This run uses the ASAP7 PDK with modified .lib files. The gates' delay, capacitance and power values were changed, so the results differ from those of the original ASAP7. The other PDK files (.lef, .gds, wire RC) are unchanged.

===== src/rtl/fd_uart.sv =====
// fd_uart: full-duplex 8N1 UART with independent TX and RX state machines.
// Optional feature: define UART_PARITY_EN to add an even-parity bit after
// data bit 7 (11-bit frame); RX then flags parity mismatch as well as a
// bad stop bit on error_flag.
module fd_uart #(
  parameter int CLKS_PER_BIT = 434
) (
  input  logic       clk,
  input  logic       reset,
  input  logic       Tx_start,
  input  logic [7:0] data_in,
  input  logic       rx_serial_in,
  output logic       tx_serial_out,
  output logic       tx_done,
  output logic [7:0] rx_data,
  output logic       rx_done,
  output logic       error_flag
);

  localparam int CW = $clog2(CLKS_PER_BIT);
  localparam logic [CW-1:0] BIT_LAST  = CW'(CLKS_PER_BIT - 1);
  localparam logic [CW-1:0] HALF_LAST = CW'(CLKS_PER_BIT / 2 - 1);
  localparam logic [CW-1:0] CNT_ONE   = CW'(1);

  typedef enum logic [2:0] {
    ST_IDLE   = 3'd0,
    ST_START  = 3'd1,
    ST_DATA   = 3'd2,
    ST_PARITY = 3'd3,
    ST_STOP   = 3'd4
  } state_t;

  // Even parity: the parity bit makes the total count of ones even.
  function automatic logic even_parity(input logic [7:0] d);
    return ^d;
  endfunction

  state_t          tx_state_r;
  logic [CW-1:0]   tx_cnt_r;
  logic [2:0]      tx_bit_r;
  logic [7:0]      tx_shift_r;
`ifdef UART_PARITY_EN
  logic            tx_par_r;
  logic            rx_par_err_r;
`endif

  state_t          rx_state_r;
  logic [CW-1:0]   rx_cnt_r;
  logic [2:0]      rx_bit_r;
  logic [7:0]      rx_shift_r;
  logic            rx_meta_r;
  logic            rx_sync_r;

  // Transmitter: serialise the latched byte, one bit per CLKS_PER_BIT cycles.
  always_ff @(posedge clk) begin
    if (reset) begin
      tx_state_r    <= ST_IDLE;
      tx_cnt_r      <= '0;
      tx_bit_r      <= 3'd0;
      tx_shift_r    <= 8'h00;
      tx_serial_out <= 1'b1;
      tx_done       <= 1'b0;
`ifdef UART_PARITY_EN
      tx_par_r      <= 1'b0;
`endif
    end else begin
      case (tx_state_r)
        ST_IDLE: begin
          if (Tx_start) begin
            tx_shift_r    <= data_in;
`ifdef UART_PARITY_EN
            tx_par_r      <= even_parity(data_in);
`endif
            tx_done       <= 1'b0;
            tx_serial_out <= 1'b0;
            tx_cnt_r      <= '0;
            tx_state_r    <= ST_START;
          end
        end
        ST_START: begin
          if (tx_cnt_r == BIT_LAST) begin
            tx_cnt_r      <= '0;
            tx_bit_r      <= 3'd0;
            tx_serial_out <= tx_shift_r[0];
            tx_state_r    <= ST_DATA;
          end else begin
            tx_cnt_r <= tx_cnt_r + CNT_ONE;
          end
        end
        ST_DATA: begin
          if (tx_cnt_r == BIT_LAST) begin
            tx_cnt_r <= '0;
            if (tx_bit_r == 3'd7) begin
`ifdef UART_PARITY_EN
              tx_serial_out <= tx_par_r;
              tx_state_r    <= ST_PARITY;
`else
              tx_serial_out <= 1'b1;
              tx_state_r    <= ST_STOP;
`endif
            end else begin
              tx_bit_r      <= tx_bit_r + 3'd1;
              tx_shift_r    <= {1'b0, tx_shift_r[7:1]};
              tx_serial_out <= tx_shift_r[1];
            end
          end else begin
            tx_cnt_r <= tx_cnt_r + CNT_ONE;
          end
        end
`ifdef UART_PARITY_EN
        ST_PARITY: begin
          if (tx_cnt_r == BIT_LAST) begin
            tx_cnt_r      <= '0;
            tx_serial_out <= 1'b1;
            tx_state_r    <= ST_STOP;
          end else begin
            tx_cnt_r <= tx_cnt_r + CNT_ONE;
          end
        end
`endif
        ST_STOP: begin
          if (tx_cnt_r == BIT_LAST) begin
            tx_cnt_r   <= '0;
            tx_done    <= 1'b1;
            tx_state_r <= ST_IDLE;
          end else begin
            tx_cnt_r <= tx_cnt_r + CNT_ONE;
          end
        end
        default: begin
          tx_cnt_r      <= '0;
          tx_serial_out <= 1'b1;
          tx_state_r    <= ST_IDLE;
        end
      endcase
    end
  end

  // Two-flop synchroniser for the asynchronous serial input (idles high).
  always_ff @(posedge clk) begin
    if (reset) begin
      rx_meta_r <= 1'b1;
      rx_sync_r <= 1'b1;
    end else begin
      rx_meta_r <= rx_serial_in;
      rx_sync_r <= rx_meta_r;
    end
  end

  // Receiver: confirm start at half-bit, then sample every bit at its centre.
  // rx_done is only cleared once a start bit is confirmed, so a short low
  // glitch on an idle line leaves all outputs untouched.
  always_ff @(posedge clk) begin
    if (reset) begin
      rx_state_r   <= ST_IDLE;
      rx_cnt_r     <= '0;
      rx_bit_r     <= 3'd0;
      rx_shift_r   <= 8'h00;
      rx_data      <= 8'h00;
      rx_done      <= 1'b0;
      error_flag   <= 1'b0;
`ifdef UART_PARITY_EN
      rx_par_err_r <= 1'b0;
`endif
    end else begin
      case (rx_state_r)
        ST_IDLE: begin
          rx_cnt_r <= '0;
          if (!rx_sync_r) begin
            rx_state_r <= ST_START;
          end
        end
        ST_START: begin
          if (rx_cnt_r == HALF_LAST) begin
            rx_cnt_r <= '0;
            if (!rx_sync_r) begin
              rx_done    <= 1'b0;
              rx_bit_r   <= 3'd0;
              rx_state_r <= ST_DATA;
            end else begin
              rx_state_r <= ST_IDLE;
            end
          end else begin
            rx_cnt_r <= rx_cnt_r + CNT_ONE;
          end
        end
        ST_DATA: begin
          if (rx_cnt_r == BIT_LAST) begin
            rx_cnt_r   <= '0;
            rx_shift_r <= {rx_sync_r, rx_shift_r[7:1]};
            if (rx_bit_r == 3'd7) begin
`ifdef UART_PARITY_EN
              rx_state_r <= ST_PARITY;
`else
              rx_state_r <= ST_STOP;
`endif
            end else begin
              rx_bit_r <= rx_bit_r + 3'd1;
            end
          end else begin
            rx_cnt_r <= rx_cnt_r + CNT_ONE;
          end
        end
`ifdef UART_PARITY_EN
        ST_PARITY: begin
          if (rx_cnt_r == BIT_LAST) begin
            rx_cnt_r     <= '0;
            rx_par_err_r <= rx_sync_r ^ even_parity(rx_shift_r);
            rx_state_r   <= ST_STOP;
          end else begin
            rx_cnt_r <= rx_cnt_r + CNT_ONE;
          end
        end
`endif
        ST_STOP: begin
          if (rx_cnt_r == BIT_LAST) begin
            rx_cnt_r   <= '0;
            rx_data    <= rx_shift_r;
            rx_done    <= 1'b1;
`ifdef UART_PARITY_EN
            error_flag <= ~rx_sync_r | rx_par_err_r;
`else
            error_flag <= ~rx_sync_r;
`endif
            rx_state_r <= ST_IDLE;
          end else begin
            rx_cnt_r <= rx_cnt_r + CNT_ONE;
          end
        end
        default: begin
          rx_cnt_r   <= '0;
          rx_state_r <= ST_IDLE;
        end
      endcase
    end
  end

endmodule


===== config.mk =====
export PLATFORM = asap7
export DESIGN_NAME = fd_uart
export DESIGN_NICKNAME = d
export VERILOG_FILES = /design/src/rtl/fd_uart.sv
export SDC_FILE = /design/constraint.sdc
export NUM_CORES = 1
export LEC_CHECK = 0
export ABC_AREA = 1
export BUFFER_PORTS_ARGS = -buffer_cell BUFx2_ASAP7_75t_R
export CORE_MARGIN = 1.5
export CORE_UTILIZATION = 45
export CORNER = WC
export DETAILED_ROUTE_END_ITERATION = 10
export GPL_TIMING_DRIVEN = 0
export PLACE_DENSITY = 0.66
export SYNTH_ARGS = -nofsm -noshare
export SYNTH_HDL_FRONTEND = slang
export SYNTH_SLANG_ARGS = --single-unit
export TNS_END_PERCENT = 10
export WC_NLDM_LIB_FILES = /design/modified/asap7sc7p5t_AO_RVT_SS_nldm_211120.lib /design/modified/asap7sc7p5t_INVBUF_RVT_SS_nldm_220122.lib /design/modified/asap7sc7p5t_OA_RVT_SS_nldm_211120.lib /design/modified/asap7sc7p5t_SIMPLE_RVT_SS_nldm_211120.lib /design/modified/asap7sc7p5t_SEQ_RVT_SS_nldm_220123.lib

===== constraint.sdc =====
# times in ps, capacitances in fF
create_clock -name clk -period 820 [get_ports clk]
set_clock_uncertainty 15 [all_clocks]
set_input_delay 0 -clock clk [delete_from_list [all_inputs] [get_ports clk]]
set_output_delay 0 -clock clk [all_outputs]
set_load 2 [all_outputs]

===== asap7_excerpts/config.mk =====
# From asap7/config.mk (excerpt)
# The design's config.mk overrides what is set with ?=.
export DONT_USE_CELLS          = *x1p*_ASAP7* *xp*_ASAP7*
export DONT_USE_CELLS          += SDF* ICG*
export IO_PLACER_H             ?= M4
export IO_PLACER_V             ?= M5
export PLACE_DENSITY ?= 0.60
export MIN_ROUTING_LAYER       ?= M2
export MIN_CLK_ROUTING_LAYER   ?= M4
export MAX_ROUTING_LAYER       ?= M7

===== asap7_excerpts/tech.lef =====
# From asap7/lef/asap7_tech_1x_201209.lef (excerpt)
LAYER M1
  TYPE ROUTING ;
  DIRECTION VERTICAL ;
  PITCH 0.036 ;
  WIDTH 0.018 ;
END M1
LAYER M2
  TYPE ROUTING ;
  DIRECTION HORIZONTAL ;
  WIDTH 0.018 ;
  PITCH 0.045 0.036 ;
END M2
LAYER M3
  TYPE ROUTING ;
  DIRECTION VERTICAL ;
  PITCH 0.036 ;
  WIDTH 0.018 ;
END M3
LAYER M4
  TYPE ROUTING ;
  DIRECTION HORIZONTAL ;
  PITCH 0.048 ;
  WIDTH 0.024 ;
END M4
LAYER M5
  TYPE ROUTING ;
  DIRECTION VERTICAL ;
  PITCH 0.048 ;
  WIDTH 0.024 ;
END M5
LAYER M6
  TYPE ROUTING ;
  DIRECTION HORIZONTAL ;
  PITCH 0.064 ;
  WIDTH 0.032 ;
END M6
LAYER M7
  TYPE ROUTING ;
  DIRECTION VERTICAL ;
  PITCH 0.064 ;
  WIDTH 0.032 ;
  TYPE ROUTING ;
  DIRECTION VERTICAL ;
END M7
# From asap7/lef/asap7sc7p5t_28_R_1x_220121a.lef (excerpt)
SITE asap7sc7p5t
  CLASS CORE ;
  SIZE 0.054 BY 0.270 ;
END asap7sc7p5t

===== asap7_excerpts/setRC.tcl =====
# From asap7/setRC.tcl (excerpt)
# Resistance in kohm and capacitance in fF, per um of wire. Final timing uses extracted values instead.
set_layer_rc -layer M2 -resistance 4.62311E-02 -capacitance 1.84542E-01
set_layer_rc -layer M3 -resistance 3.63251E-02 -capacitance 1.53955E-01
set_layer_rc -layer M4 -resistance 2.03083E-02 -capacitance 1.89434E-01
set_layer_rc -layer M5 -resistance 1.93005E-02 -capacitance 1.71593E-01
set_layer_rc -layer M6 -resistance 1.18619E-02 -capacitance 1.76146E-01
set_layer_rc -layer M7 -resistance 1.25311E-02 -capacitance 1.47030E-01
set_wire_rc -signal -resistance 3.23151E-02 -capacitance 1.73323E-01
set_wire_rc -clock -resistance 5.13971E-02 -capacitance 1.44549E-01

===== asap7_excerpts/modified/cells.lib =====
/* modified .lib (not the original values) */
/* Excerpt of the modified library that the flow read. It holds, for a selection of cell families,
   the type with the most total area after synthesis of the first run. It also covers part of the
   worst setup path after synthesis of the first run. Delay tables are given for some arcs of that
   path, cut to the rows and columns near its slews and loads. Where several tables fit an arc's
   edges, the slowest sets its delay; tables that set no delay on this path are left out. The other
   tables are samples, cut to their first index points. Units and nominal conditions, the same in
   each file, are given once. Other cells, attributes and tables are omitted. */
/* /design/modified/asap7sc7p5t_AO_RVT_SS_nldm_211120.lib (modified) */
library (asap7sc7p5t_AO_RVT_SS_nldm_211120) {
  delay_model : table_lookup;
  capacitive_load_unit (1,ff);
  leakage_power_unit : "1pW";
  time_unit : "1ps";
  voltage_unit : "1V";
  nom_voltage : 0.63;
  lu_table_template (delay_template_7x7_x1) {
    variable_1 : input_net_transition;
    variable_2 : total_output_net_capacitance;
  }
  power_lut_template (power_template_7x7_x1) {
    variable_1 : input_transition_time;
    variable_2 : total_output_net_capacitance;
  }
  cell (AO21x1_ASAP7_75t_R) {
    area : 0.08748;
    pin (Y) {
      direction : output;
      function : "(A1 * A2) + (B)";
      timing () {
        related_pin : "B";
        timing_sense : positive_unate;
        timing_type : combinational;
        when : "(!A1 * A2)";
        cell_rise (delay_template_7x7_x1) {
          index_1 ("40, 80");
          index_2 ("1.44, 2.88");
          values ( \
            "49.9379, 63.2002", \
            "61.1534, 74.4794" \
          );
        }
      }
    }
    pin (A1) {
      direction : input;
      capacitance : 0.488781;
    }
    pin (A2) {
      direction : input;
      capacitance : 0.501839;
    }
    pin (B) {
      direction : input;
      capacitance : 0.502684;
    }
  }
  cell (AOI21x1_ASAP7_75t_R) {
    area : 0.11664;
    leakage_power () {
      value : 1465.1;
    }
    pin (Y) {
      direction : output;
      function : "(!A1 * !B) + (!A2 * !B)";
      internal_power () {
        related_pin : "B";
        when : "(!A1 * !A2)";
        rise_power (power_template_7x7_x1) {
          index_1 ("5, 10, 20");
          index_2 ("0.36, 0.72");
          values ( \
            "0.302985, 0.306695", \
            "0.297763, 0.29973", \
            "0.291737, 0.293674" \
          );
        }
      }
    }
    pin (A1) {
      direction : input;
      capacitance : 0.977977;
    }
    pin (A2) {
      direction : input;
      capacitance : 0.841084;
    }
    pin (B) {
      direction : input;
      capacitance : 1.01303;
    }
  }
}
/* /design/modified/asap7sc7p5t_INVBUF_RVT_SS_nldm_220122.lib (modified) */
library (asap7sc7p5t_INVBUF_RVT_SS_nldm_211120) {
  lu_table_template (delay_template_7x7_x1) {
    variable_1 : input_net_transition;
    variable_2 : total_output_net_capacitance;
  }
  cell (BUFx2_ASAP7_75t_R) {
    area : 0.0729;
    leakage_power () {
      value : 2357.38;
    }
    pin (Y) {
      direction : output;
      function : "A";
    }
    pin (A) {
      direction : input;
      capacitance : 0.65845;
    }
  }
  cell (BUFx6f_ASAP7_75t_R) {
    area : 0.1458;
    pin (Y) {
      direction : output;
      function : "A";
      timing () {
        related_pin : "A";
        timing_sense : positive_unate;
        timing_type : combinational;
        cell_rise (delay_template_7x7_x1) {
          index_1 ("20, 40, 80");
          index_2 ("11.52, 23.04");
          values ( \
            "41.2564, 55.6109", \
            "48.7835, 63.1278", \
            "59.6025, 74.003" \
          );
        }
      }
    }
    pin (A) {
      direction : input;
      capacitance : 1.45501;
    }
  }
  cell (INVx1_ASAP7_75t_R) {
    area : 0.04374;
    leakage_power () {
      value : 792.017;
    }
    pin (Y) {
      direction : output;
      function : "!A";
    }
    pin (A) {
      direction : input;
      capacitance : 0.567191;
    }
  }
  cell (INVx5_ASAP7_75t_R) {
    area : 0.10206;
    pin (Y) {
      direction : output;
      function : "!A";
      timing () {
        related_pin : "A";
        timing_sense : negative_unate;
        timing_type : combinational;
        cell_rise (delay_template_7x7_x1) {
          index_1 ("40, 80, 160");
          index_2 ("5.76, 11.52, 23.04");
          values ( \
            "39.7164, 54.7378, 79.5548", \
            "52.6167, 73.874, 104.601", \
            "69.8391, 99.1068, 142.2" \
          );
        }
      }
    }
    pin (A) {
      direction : input;
      capacitance : 2.64383;
    }
  }
}
/* /design/modified/asap7sc7p5t_OA_RVT_SS_nldm_211120.lib (modified) */
library (asap7sc7p5t_OA_RVT_SS_nldm_211120) {
  lu_table_template (delay_template_7x7_x1) {
    variable_1 : input_net_transition;
    variable_2 : total_output_net_capacitance;
  }
  power_lut_template (power_template_7x7_x1) {
    variable_1 : input_transition_time;
    variable_2 : total_output_net_capacitance;
  }
  cell (OAI21x1_ASAP7_75t_R) {
    area : 0.11664;
    leakage_power () {
      value : 2520.16;
    }
    pin (Y) {
      direction : output;
      function : "(!A1 * !A2) + (!B)";
      timing () {
        related_pin : "A1";
        timing_sense : negative_unate;
        timing_type : combinational;
        cell_rise (delay_template_7x7_x1) {
          index_1 ("5, 10");
          index_2 ("0.72, 1.44, 2.88");
          values ( \
            "17.2278, 22.5587, 33.0567", \
            "18.8361, 24.1417, 34.7152" \
          );
        }
      }
      internal_power () {
        related_pin : "B";
        when : "(!A1 * A2)";
        rise_power (power_template_7x7_x1) {
          index_1 ("5, 10, 20");
          index_2 ("0.72, 1.44");
          values ( \
            "0.265519, 0.268841", \
            "0.2608, 0.264115", \
            "0.254435, 0.2589" \
          );
        }
      }
    }
    pin (A1) {
      direction : input;
      capacitance : 1.26474;
    }
    pin (A2) {
      direction : input;
      capacitance : 1.07547;
    }
    pin (B) {
      direction : input;
      capacitance : 1.4361;
    }
  }
}
/* /design/modified/asap7sc7p5t_SIMPLE_RVT_SS_nldm_211120.lib (modified) */
library (asap7sc7p5t_SIMPLE_RVT_SS_nldm_211120) {
  lu_table_template (delay_template_7x7_x1) {
    variable_1 : input_net_transition;
    variable_2 : total_output_net_capacitance;
  }
  cell (AND2x2_ASAP7_75t_R) {
    area : 0.08748;
    leakage_power () {
      value : 1806.77;
    }
    pin (Y) {
      direction : output;
      function : "(A * B)";
      timing () {
        related_pin : "A";
        timing_sense : positive_unate;
        timing_type : combinational;
        cell_rise (delay_template_7x7_x1) {
          index_1 ("5, 10, 20");
          index_2 ("1.44, 2.88, 5.76");
          values ( \
            "37.3977, 44.8964, 58.1038", \
            "39.2823, 46.7772, 59.9939", \
            "42.7444, 50.216, 63.4285" \
          );
        }
      }
    }
    pin (A) {
      direction : input;
      capacitance : 0.402746;
    }
    pin (B) {
      direction : input;
      capacitance : 0.441349;
    }
  }
  cell (NAND2x1_ASAP7_75t_R) {
    area : 0.08748;
    leakage_power () {
      value : 795.522;
    }
    pin (Y) {
      direction : output;
      function : "(!A) + (!B)";
    }
    pin (A) {
      direction : input;
      capacitance : 0.841658;
    }
    pin (B) {
      direction : input;
      capacitance : 0.841244;
    }
  }
  cell (NAND2x2_ASAP7_75t_R) {
    area : 0.1458;
    pin (Y) {
      direction : output;
      function : "(!A) + (!B)";
      timing () {
        related_pin : "A";
        timing_sense : negative_unate;
        timing_type : combinational;
        cell_rise (delay_template_7x7_x1) {
          index_1 ("80, 160");
          index_2 ("1.44, 2.88, 5.76");
          values ( \
            "67.9729, 82.2581, 105.525", \
            "92.4629, 111.921, 143.548" \
          );
        }
      }
    }
    pin (A) {
      direction : input;
      capacitance : 1.63001;
    }
    pin (B) {
      direction : input;
      capacitance : 1.73896;
    }
  }
  cell (NOR2x1_ASAP7_75t_R) {
    area : 0.08748;
    leakage_power () {
      value : 1136.13;
    }
    pin (Y) {
      direction : output;
      function : "(!A * !B)";
    }
    pin (A) {
      direction : input;
      capacitance : 0.949607;
    }
    pin (B) {
      direction : input;
      capacitance : 0.965211;
    }
  }
  cell (NOR2x2_ASAP7_75t_R) {
    area : 0.1458;
    pin (Y) {
      direction : output;
      function : "(!A * !B)";
      timing () {
        related_pin : "B";
        timing_sense : negative_unate;
        timing_type : combinational;
        cell_fall (delay_template_7x7_x1) {
          index_1 ("40, 80, 160");
          index_2 ("1.44, 2.88, 5.76, 11.52");
          values ( \
            "25.955, 32.4881, 42.624, 60.2311", \
            "35.0827, 44.2035, 58.2039, 79.3314", \
            "48.248, 60.879, 80.452, 109.664" \
          );
        }
      }
    }
    pin (A) {
      direction : input;
      capacitance : 1.82823;
    }
    pin (B) {
      direction : input;
      capacitance : 1.94649;
    }
  }
  cell (OR3x1_ASAP7_75t_R) {
    area : 0.08748;
    leakage_power () {
      value : 949.375;
    }
    pin (Y) {
      direction : output;
      function : "(A) + (B) + (C)";
      timing () {
        related_pin : "A";
        timing_sense : positive_unate;
        timing_type : combinational;
        cell_rise (delay_template_7x7_x1) {
          index_1 ("5, 10");
          index_2 ("0.72, 1.44");
          values ( \
            "26.7586, 33.5375", \
            "29.1844, 35.9967" \
          );
        }
      }
    }
    pin (A) {
      direction : input;
      capacitance : 0.571146;
    }
    pin (B) {
      direction : input;
      capacitance : 0.531339;
    }
    pin (C) {
      direction : input;
      capacitance : 0.531881;
    }
  }
  cell (XOR2x2_ASAP7_75t_R) {
    area : 0.16038;
    leakage_power () {
      value : 2139.49;
    }
    pin (Y) {
      direction : output;
      function : "(A * !B) + (!A * B)";
      timing () {
        related_pin : "A";
        timing_sense : positive_unate;
        timing_type : combinational;
        when : "!B";
        cell_rise (delay_template_7x7_x1) {
          index_1 ("5, 10");
          index_2 ("1.44, 2.88");
          values ( \
            "55.7222, 66.0215", \
            "58.1792, 68.4565" \
          );
        }
      }
    }
    pin (A) {
      direction : input;
      capacitance : 0.881145;
    }
    pin (B) {
      direction : input;
      capacitance : 0.937202;
    }
  }
}
/* /design/modified/asap7sc7p5t_SEQ_RVT_SS_nldm_220123.lib (modified) */
library (asap7sc7p5t_SEQ_RVT_SS_nldm_220123) {
  lu_table_template (delay_template_7x7) {
    variable_1 : input_net_transition;
    variable_2 : total_output_net_capacitance;
  }
  power_lut_template (passive_power_template_7x1) {
    variable_1 : input_transition_time;
  }
  cell (DFFHQNx1_ASAP7_75t_R) {
    area : 0.2916;
    leakage_power () {
      value : 4281.61;
    }
    pin (QN) {
      direction : output;
      function : "IQN";
      timing () {
        related_pin : "CLK";
        timing_sense : non_unate;
        timing_type : rising_edge;
        cell_fall (delay_template_7x7) {
          index_1 ("5, 10");
          index_2 ("2.88, 5.76, 11.52");
          values ( \
            "177.046, 214.363, 275.513", \
            "180.616, 217.944, 279.084" \
          );
        }
      }
    }
    pin (CLK) {
      direction : input;
      capacitance : 0.558298;
      internal_power () {
        when : "(!D * !QN)";
        fall_power (passive_power_template_7x1) {
          index_1 ("5, 10, 20");
          values ( \
            "0.713057, 0.709734, 0.703261" \
          );
        }
      }
    }
    pin (D) {
      direction : input;
      capacitance : 0.655908;
    }
    ff (IQN,IQNN) {
      clocked_on : "CLK";
      next_state : "!D";
    }
  }
}

The following results are with the modified .lib, not the original.
# Word-level counts from Yosys, hierarchy flattened
# Index checks and enable logic that the tools add are counted.
# Widths: inputs -> output; s select.
[word_totals]
register_bits = 60
inputBits = 12
output_inout_bits = 12
[classes]
n_mux = 42
reduce_logical = 19
n_eq_ne = 24
n_addsub = 4
bitwise = 2
[ops]
columns = ["op", "n"]
rows = [
  ["$mux 3", 16],
  ["$mux 9", 4],
  ["$pmux 9 s2", 2],
  ["$ne 2x2->1 const B", 13],
  ["$mux 8", 3],
  ["$pmux 3 s4", 2],
  ["$add 9x1->9 const B", 2],
  ["$eq 9x9->1 const B", 2],
  ["$pmux 8 s2", 1],
  ["$reduce_and 4->1", 4],
  ["$reduce_and 5->1", 3],
  ["$eq 3x3->1 const B", 4],
  ["$pmux 3 s2", 2],
  ["$reduce_bool 2->1", 5],
  ["$eq 9x8->1 const B", 1],
  ["$mux 1", 8],
  ["$add 3x1->3 const B", 2],
  ["$eq 3x1->1 const B", 2],
  ["$eq 3x2->1 const B", 2],
  ["$logic_not 3->1", 2],
  ["$pmux 1 s2", 2],
  ["$pmux 1 s4", 1],
  ["$reduce_and 2->1", 2],
  ["$reduce_and 3->1", 1],
  ["other kinds (4)", 5],
]

# Longest topological paths before layout
# Gate-level depths: netlist of the first run.
[logic_depth]
word_depth = 4
ltp_mapped = 9

# Least setup slack after synthesis of the first run
# OpenSTA, ideal clock, no wires.
[synth_timing]
path_type = "reg-to-reg"
startpoint = "register tx_state_r[2]"
endpoint = "register tx_shift_r[0]"
period_less_slack_ps = 707.6
path_slack_ps = 112.4
t_arrival_ps = 634.1
setup_ps = 58.5
n_path_buf = 1
stages_incl_launch_ff = 10
cell_sequence = "DFFHQNx1 -> NAND2x2 -> NOR2x2 -> INVx5 -> NOR2x2 -> NOR2x2 -> AO21x1 -> BUFx6f -> NOR2x2 -> NOR2x2"
[synth_via]
elab_chain_cells = 3
word_cells_on_any_way = 8
[synth_lines]
columns = ["item", "line", "rtl"]
rows = [
  ["start, declared", "38", "state_t tx_state_r;"],
  ["start signal, assigned", "57", "tx_state_r <= ST_IDLE;"],
  ["start signal, assigned", "77", "tx_state_r <= ST_START;"],
  ["start signal, assigned", "85", "tx_state_r <= ST_DATA;"],
  ["$eq 3x2->1 or $logic_not 3->1 (tied branches)", "67", "case (tx_state_r)"],
  ["$ne 2x2->1 (no source line) or $reduce_bool 2->1 (tied branches)", "--", ""],
  ["$reduce_and 4->1 (no source line)", "--", ""],
  ["end signal, assigned", "70", "tx_shift_r <= data_in;"],
  ["end signal, assigned", "103", "tx_shift_r <= {1'b0, tx_shift_r[7:1]};"],
  ["end, declared", "41", "logic [7:0] tx_shift_r;"],
]
# Several ways; a longest one is shown, not always the timed one.
# A chain may end at the register's enable or synchronous reset.

# Worst setup path after layout of the first run
[layout_timing]
startpoint = "register tx_state_r[2]"
endpoint = "register tx_shift_r[2]"
# Same word-level chain as after synthesis.

# Cells and area after synthesis of the first run, for the excerpt's cell types
[synth_cells_by_type]
columns = ["cell_type", "n", "area_um2"]
rows = [
  ["DFFHQNx1", 60, 17.496],
  ["AOI21x1", 34, 3.966],
  ["OAI21x1", 31, 3.616],
  ["NOR2x1", 39, 3.412],
  ["NOR2x2", 20, 2.916],
  ["INVx1", 45, 1.968],
  ["AND2x2", 22, 1.925],
  ["AO21x1", 21, 1.837],
  ["XOR2x2", 6, 0.962],
  ["NAND2x1", 10, 0.875],
  ["NAND2x2", 5, 0.729],
  ["BUFx2", 5, 0.364],
  ["INVx5", 2, 0.204],
  ["OR3x1", 2, 0.175],
  ["BUFx6f", 1, 0.146],
  ["other types (18)", 66, 7.552],
  ["all cells", 369, 48.143],
]

# Worst setup path after synthesis of the first run, arc by arc
# OpenSTA, ideal clock, no wires.
[synth_path_start]
path_type = "reg-to-reg"
launch_clock_arrival_ps = 0.0
[synth_arcs]
columns = ["cell_type", "pins", "edge_in_out", "in_slew_ps", "output_load_fF", "arc_delay_ps", "out_arrival_ps"]
rows = [
  ["DFFHQNx1", "CLK to QN", "rise to fall", 0.0, 3.62, 183.0, 183.0],
  ["NAND2x2", "A to Y", "fall to rise", 121.1, 2.74, 95.8, 278.9],
  ["NOR2x2", "B to Y", "rise to fall", 106.6, 5.13, 62.1, 341.0],
  ["INVx5", "A to Y", "fall to rise", 77.5, 7.35, 57.6, 398.5],
  ["NOR2x2", "B to Y", "rise to fall", 69.8, 4.28, 47.6, 446.1],
  ["NOR2x2", "B to Y", "fall to rise", 48.4, 2.69, 34.6, 480.7],
  ["AO21x1", "B to Y", "rise to rise", 44.1, 1.46, 51.2, 531.9],
  ["BUFx6f", "A to Y", "rise to rise", 41.2, 13.63, 51.7, 583.6],
  ["NOR2x2", "B to Y", "rise to fall", 43.7, 1.83, 28.6, 612.3],
  ["NOR2x2", "A to Y", "fall to rise", 31.2, 0.66, 21.8, 634.1],
]
[synth_capture]
t_arrival_ps = 634.1
required_time_ps = 746.5
path_slack_ps = 112.4

The following results are with the modified .lib, not the original.
==> flow_summary.yaml, run 1 <==
timing:
  slew_viol_final: 0
  hold_viol: 0
  fin_tns_setup_ps: 0
  fin_crit_ps: 768
  finalCritPeriodShare: 0.937
  setup_viol: 0
  maxSlewHeadroom: 0.394
  worst_pin_slew_ps: 194
  max_freq_mhz: 1300
  fin_ws_ps: 51.8
  rsz0062_at_grt: "false"
worst_setup_path:
  crit_top_cell: "NOR2x2"
  crit_required_ps: 883
  path_buf_inv: 2
  critPathMaxFanout: 10
  crit_path_cell_trace: "NAND2x2 > NOR2x2 > INVx5 > NOR2x2 > NOR2x2 > AO21x1 > BUFx6f > NOR2x2 > NOR2x2"
  critPathArrivalTime_ps: 831
  max_stage_delay_ps: 228
  crit_slowest_cell: "DFFHQNx1"
  crit_family: "simple AND/OR/NAND/NOR gates"
  worstSetupPathType: "reg -> reg"
  critPathLaunchType: "flop"
  endpoint_kind: "flop"
power_and_ir_drop:
  powerDensity_nw_per_um2: 5110
  switching_share: 0.344
  pwr-share-clk: 0.149
  leakage_nw: 747
  ir_worst_vdd_uv: 2390
  comb_power_share: 0.379
  power.share.sequential: 0.471
  switching_power_uw: 98.4
  p_int_uw: 187
detailed_routing:
  vias_per_cell: 5.78
  vias: 3013
  wl_m2_um: 316
  drtPass1Iterations: 2
  m4_length_um: 38
  wl_per_cell_um: 1.39
  wl_um: 722
  drtAntennaViolNets: 0
  wl_m3_um: 350
  drc_errors: 0
  drtIter0Drc: 63
placed_design:
  dpl.cell_count: 466
  globalplace.congestion: 0.501
  pre_cts_ws_ps: 70.7
  portBuffers: 23
  dp_hpwl_um: 548
global_route:
  grt_pass1_vias: 3001
  grt_pass1_wl_um: 1300
  grt_max_degree: 11
  overflow: 0
  track_usage: 0.0544
finish:
  drive_above_1_share: 0.391
  diodes: 0
  layout_common_cells: "BUFx2 (76), DFFHQNx1 (60), INVx1 (47)"
  area_growth_syn_to_layout_pct: 16.3
  fin_cells: 521
  layout_commonest_cell: "BUFx2"
  n_fill_cell: 546
  fin_nets: 454
logic_synthesis:
  synth_warnings: 1
  syn_nets: 381
  synth-seq-cells: 60
  syn-cell-area_um2: 48.1
  synthCells: 369
  yosysSeqAreaShare: 0.363
  post_synth_num_cell_types: 33
  synth.avg_cell_area_um2: 0.130
outcome:
  outcome: "finished clean"
die:
  initial_utilization: 0.467
  die_x_um: 13.3
  core_region_area_um2: 103
  rows: 37
  io_pins: 24
  die_h_um: 13.3
  die_area_um2: 178
cts:
  clk_latency_ps: 119
  cts_tree: "done"
  root_buffer: "BUFx2"
  path_clk_slew_ps: 65
  postCtsSetupBuffers: 0
  numCtsBuffers: 9
  cts.sinks: 60
  cts_max_level: 3
  clockBufferDepth: 2
flow_run:
  cap_violations: 0
hold_path:
  hp-class: "in -> reg"
[cells in the mapped netlist]
| library cell | number | share of area |
|---|---|---|
| NOR2x1 | 39 | 0.071 |
| INVx1 | 45 | 0.041 |
| INVx4 | 2 | 0.0036 |
| AND2x4 | 5 | 0.015 |
| XNOR2x2 | 3 | 0.010 |
| AO21x1 | 21 | 0.038 |
| INVx3 | 1 | 0.0015 |
| NAND3x1 | 2 | 0.0067 |
| INVx5 | 2 | 0.0042 |
| NOR3x1 | 5 | 0.017 |
| AND4x1 | 1 | 0.0021 |
| XOR2x2 | 6 | 0.020 |
| AND3x2 | 2 | 0.0042 |
| OA21x2 | 10 | 0.021 |
| OAI21x1 | 31 | 0.075 |
| BUFx3 | 2 | 0.0036 |
| NAND2x1 | 10 | 0.018 |
| AND3x4 | 1 | 0.0042 |
| AOI21x1 | 34 | 0.082 |
| BUFx2 | 5 | 0.0076 |
| NAND2x2 | 5 | 0.015 |
| OR3x1 | 2 | 0.0036 |
| AND2x2 | 22 | 0.040 |
| BUFx6f | 1 | 0.0030 |
| NOR3x2 | 1 | 0.0061 |
| AND3x1 | 17 | 0.031 |
| AO211x2 | 1 | 0.0048 |
| OA211x2 | 3 | 0.0073 |
| DFFHQNx1 | 60 | 0.36 |
| AOI211x1 | 2 | 0.0073 |
| NOR2x2 | 20 | 0.061 |
| AOI22x1 | 1 | 0.0030 |
| INVx2 | 7 | 0.0085 |
[power groups by stage]
| stage | clock network [mW] | registers (mW) | logic (mW) |
|---|---|---|---|
| 2_1_floorplan | 0 | 0.139 | 0.0939 |
| 3_3_place_gp | 0 | 0.140 | 0.102 |
| 3_5_place_dp | 0 | 0.140 | 0.103 |
| 4_1_cts | 0.0437 | 0.135 | 0.109 |
| 5_1_grt | 0.0459 | 0.135 | 0.114 |
| 6_report | 0.0427 | 0.135 | 0.109 |
[area by class of cell]
type / count / area (um^2) / area share
plain buffers: 8 / 0.685 / 0.0122
clock buffers: 9 / 0.656 / 0.0117
clock inverters: 7 / 0.496 / 0.00886
inverters: 57 / 2.83 / 0.0505
multi-input cells: 244 / 27.1 / 0.485
flip-flops and latches: 60 / 17.5 / 0.313
well taps: 74 / 2.16 / 0.0386
repair buffers: 62 / 4.52 / 0.0808
[cells by family after synthesis]
group,synth area share
simple gates,0.294
xor+xnor,0.0300
flops,0.363
buf+inv,0.0730
compound gates,0.239
[worst min-delay path: stages]
cell and delay [ps]:
BUFx2 22, BUFx2 29, BUFx2 28, AND2x2 48, INVx1 39, AND3x1 44
[flip-flops by register name, summed over array words and instances (netlist names), 3 cells and up]
| signal | count |
|---|---|
| rx_data | 8 |
| tx_state_r | 3 |
| rx_cnt_r | 9 |
| rx_shift_r | 8 |
| tx_shift_r | 8 |
| rx_bit_r | 3 |
| rx_state_r | 3 |
| tx_bit_r | 3 |
| tx_cnt_r | 9 |
[path summary, 6_finish.rpt]
kind | startpoint | slack, ps | to | cells past startpoint
setup / recovery | tx_state_r[2] | 52 | tx_shift_r[2] | 9
hold / removal | Tx_start | 14 | tx_done | 6
setup reg to reg | tx_state_r[2] | 52 | tx_shift_r[2] | 9
hold reg to reg | rx_meta_r | 129 | rx_sync_r | 1
[stage by stage]
step	util	hold slack (ps)	power, mW	instance area (um^2)
after floorplan	-	-10.0	0.233	48.1
after global placement	0.504	22.7	0.242	52.0
after detailed placement	0.504	22.8	0.242	52.0
after CTS	0.543	4.79	0.288	55.9
after global routing	0.543	3.57	0.295	56.0
final	0.543	14.3	0.286	56.0
[metal layers]
metal / part of all wire / vias up / track usage
M1: - / 1332 / -
M2: 0.44 / 1606 / 0.117
M3: 0.48 / 55 / 0.109
M4: 0.053 / 20 / 0.0235
M5: 0.024 / 0 / 0.0146
M6: 0 / 0 / 0
M7: 0 / - / 0
[timing repair]
item	CTS	global route
hold buffers	38	1
hold endpoints to repair	49	1
gates resized for setup	0	0
setup endpoints to repair	0	0
Power figures use the tool's default switching activity.
==> run 2, diff against run 1 <==
--- a/config.mk
+++ b/config.mk
@@ -10,9 +10,12 @@
 export CORE_MARGIN = 1.5
 export CORE_UTILIZATION = 45
 export CORNER = WC
+export CTS_CLUSTER_SIZE = 10
 export DETAILED_ROUTE_END_ITERATION = 10
 export GPL_TIMING_DRIVEN = 0
 export PLACE_DENSITY = 0.66
+export REMOVE_ABC_BUFFERS = 1
+export SKIP_LAST_GASP = 1
 export SYNTH_ARGS = -nofsm -noshare
 export SYNTH_HDL_FRONTEND = slang
 export SYNTH_SLANG_ARGS = --single-unit
The following results are with the modified .lib, not the original.
==> run 2 against run 1 <==
  * Core utilization up 0.78 points
  * Final cell count increased by 1.2%
  * Non-clock buffer count up 7
  * Register-to-register slack got worse by 3 ps
  * Sequential cell count unchanged
  * Clock power is 1% higher
  * Critical path type unchanged
  * Global-route usage up 0.10 points
  * Hold slack got worse by 2.1 ps
  * Via count increased by 2.9%
==> flow_summary.yaml, run 2 (synthesis results as in run 1) <==
hold_path:
  hold_path_end: "tx_shift_r[2]"
  whs_path_depth: 7
  hp-class: "in -> reg"
  hp-start: "data_in[2]"
cts:
  cts.sinks: 60
  root_buffer: "BUFx2"
  path_clk_slew_ps: 72
  clockBufferDepth: 2
  cts_tree: "done"
  numCtsBuffers: 9
  clk_latency_ps: 123
  cts_max_level: 3
timing:
  hold_viol: 0
  maxSlewHeadroom: 0.405
  fin_crit_ps: 771
  finalCritPeriodShare: 0.940
  rsz0062_at_grt: "false"
  setup_viol: 0
  slew_viol_final: 0
  worst_pin_slew_ps: 190
  max_freq_mhz: 1300
finish:
  area_growth_syn_to_layout_pct: 17.9
  fin_cells: 527
  diodes: 0
  layout_common_cells: "BUFx2 (81), DFFHQNx1 (60), INVx1 (44)"
  top_regs: "rx_cnt_r: 9 flops, tx_cnt_r: 9 flops"
  layout_commonest_cell: "BUFx2"
  final_util: 0.551
  drive_above_1_share: 0.406
  finalInstanceArea_um2: 56.8
  fin_nets: 461
worst_setup_path:
  reg2reg_from: "tx_state_r[0]"
  rr_endpoint: "tx_shift_r[3]"
  r2r_slack_ps: 49
  critPathArrivalTime_ps: 835
  critPathMaxFanout: 10
  worstSetupPathType: "reg -> reg"
  endpoint_kind: "flop"
  critPathLaunchType: "flop"
  r2r_cells: 9
  crit_required_ps: 884
global_route:
  overflow: 0
  grt_max_degree: 18
  grt_pass1_wl_um: 1310
  grt_pass1_vias: 3106
  track_usage: 0.0554
placed_design:
  globalplace.congestion: 0.492
  placed_cell_area_um2: 51.8
  dpl.cell_count: 462
  dp_hpwl_um: 531
  portBuffers: 23
detailed_routing:
  drtPass1Iterations: 2
  vias_per_cell: 5.88
  m4_length_um: 35
  top_layer: "M5"
  vias: 3099
  wl_m2_um: 318
  drtAntennaViolNets: 0
  drtIter0Drc: 46
  wl_um: 750
  wl_m3_um: 376
  drc_errors: 0
  wl_per_cell_um: 1.42
die:
  initial_utilization: 0.467
  rows: 37
  core_region_area_um2: 103
  die_h_um: 13.3
  die_area_um2: 178
  die_x_um: 13.3
  io_pins: 24
outcome:
  outcome: "finished clean"
power_and_ir_drop:
  powerDensity_nw_per_um2: 5110
  leakage_nw: 758
  total_power_uw: 290
  ir_worst_vdd_uv: 2230
flow_run:
  cap_violations: 0
run 2: cell types whose count changed in the layout (fill, tap and decap cells not counted):
cell and delta:
INVx4 -2, INVx2 +2, BUFx3 +1, BUFx6f +1, INVx1 -3, CKINVDCx5p33 +1, BUFx2 +5, INVx3 +1
run 2: through the flow:
| step | hold slack (ps) | TNS, ps | setup slack, ps |
|---|---|---|---|
| floorplan | -33.1 | -124 | -17.7 |
| global placement | 22.1 | -2093 | -211 |
| detailed placement | 28.1 | 0 | 3.93 |
| CTS | 3.77 | 0 | 16.5 |
| global route | 0.303 | 0 | 20.1 |
| finish | 12.2 | 0 | 48.8 |
run 2: layout make-up:
class	count	area (um^2)
Sequential cell	60	17.5
Clock inverter	6	0.671
Multi-Input combinational cell	244	27.1
Timing Repair Buffer	77	5.80
Inverter	57	2.86
Fill cell	527	46.3
Clock buffer	9	0.656
Tap cell	74	2.16
run 2: timing repair:
item / CTS / global route
resized for setup: 0 / 0
hold buffers: 43 / 1
hold endpoints to repair: 29 / 1
endpoints found under the setup margin: 6 / 4
setup buffers: 2 / 4
pin swaps: 0 / 0
run 2: power by group:
part           switching [mW]  total [mW]  internal [mW]
Combinational          0.0636       0.112         0.0480
Clock                  0.0301      0.0433         0.0131
Sequential            0.00607       0.135          0.128
Total                  0.0998       0.290          0.190
run 2: per-layer routing:
| layer | vias to the layer above | GRT usage |
|---|---|---|
| M2 | 1662 | 0.119 |
| M1 | 1345 | - |
| M6 | 0 | 0 |
| M5 | 0 | 0.0196 |
| M3 | 69 | 0.112 |
| M7 | - | 0 |
| M4 | 23 | 0.0189 |
run 2: how the worst max path moves through the flow:
stage | start | to | slack, ps | cells past startpoint
after global placement | reset | tx_cnt_r[0] | -211 | 5
after CTS | tx_state_r[0] | tx_shift_r[3] | 16 | 9
after detailed placement | tx_state_r[2] | tx_shift_r[3] | 4 | 9
after floorplan | tx_state_r[2] | tx_shift_r[0] | -18 | 8
after global routing | tx_state_r[0] | tx_shift_r[3] | 20 | 9
final | tx_state_r[0] | tx_shift_r[3] | 49 | 9
run 2: worst max-delay path, stage by stage, from the launching register on:
cell,delay [ps]
DFFHQNx1,215
NAND2x2,82
NOR2x2,64
INVx5,66
NOR2x2,55
NOR2x2,38
AO21x1,73
BUFx3,64
NOR2x2,29
NOR2x2,23
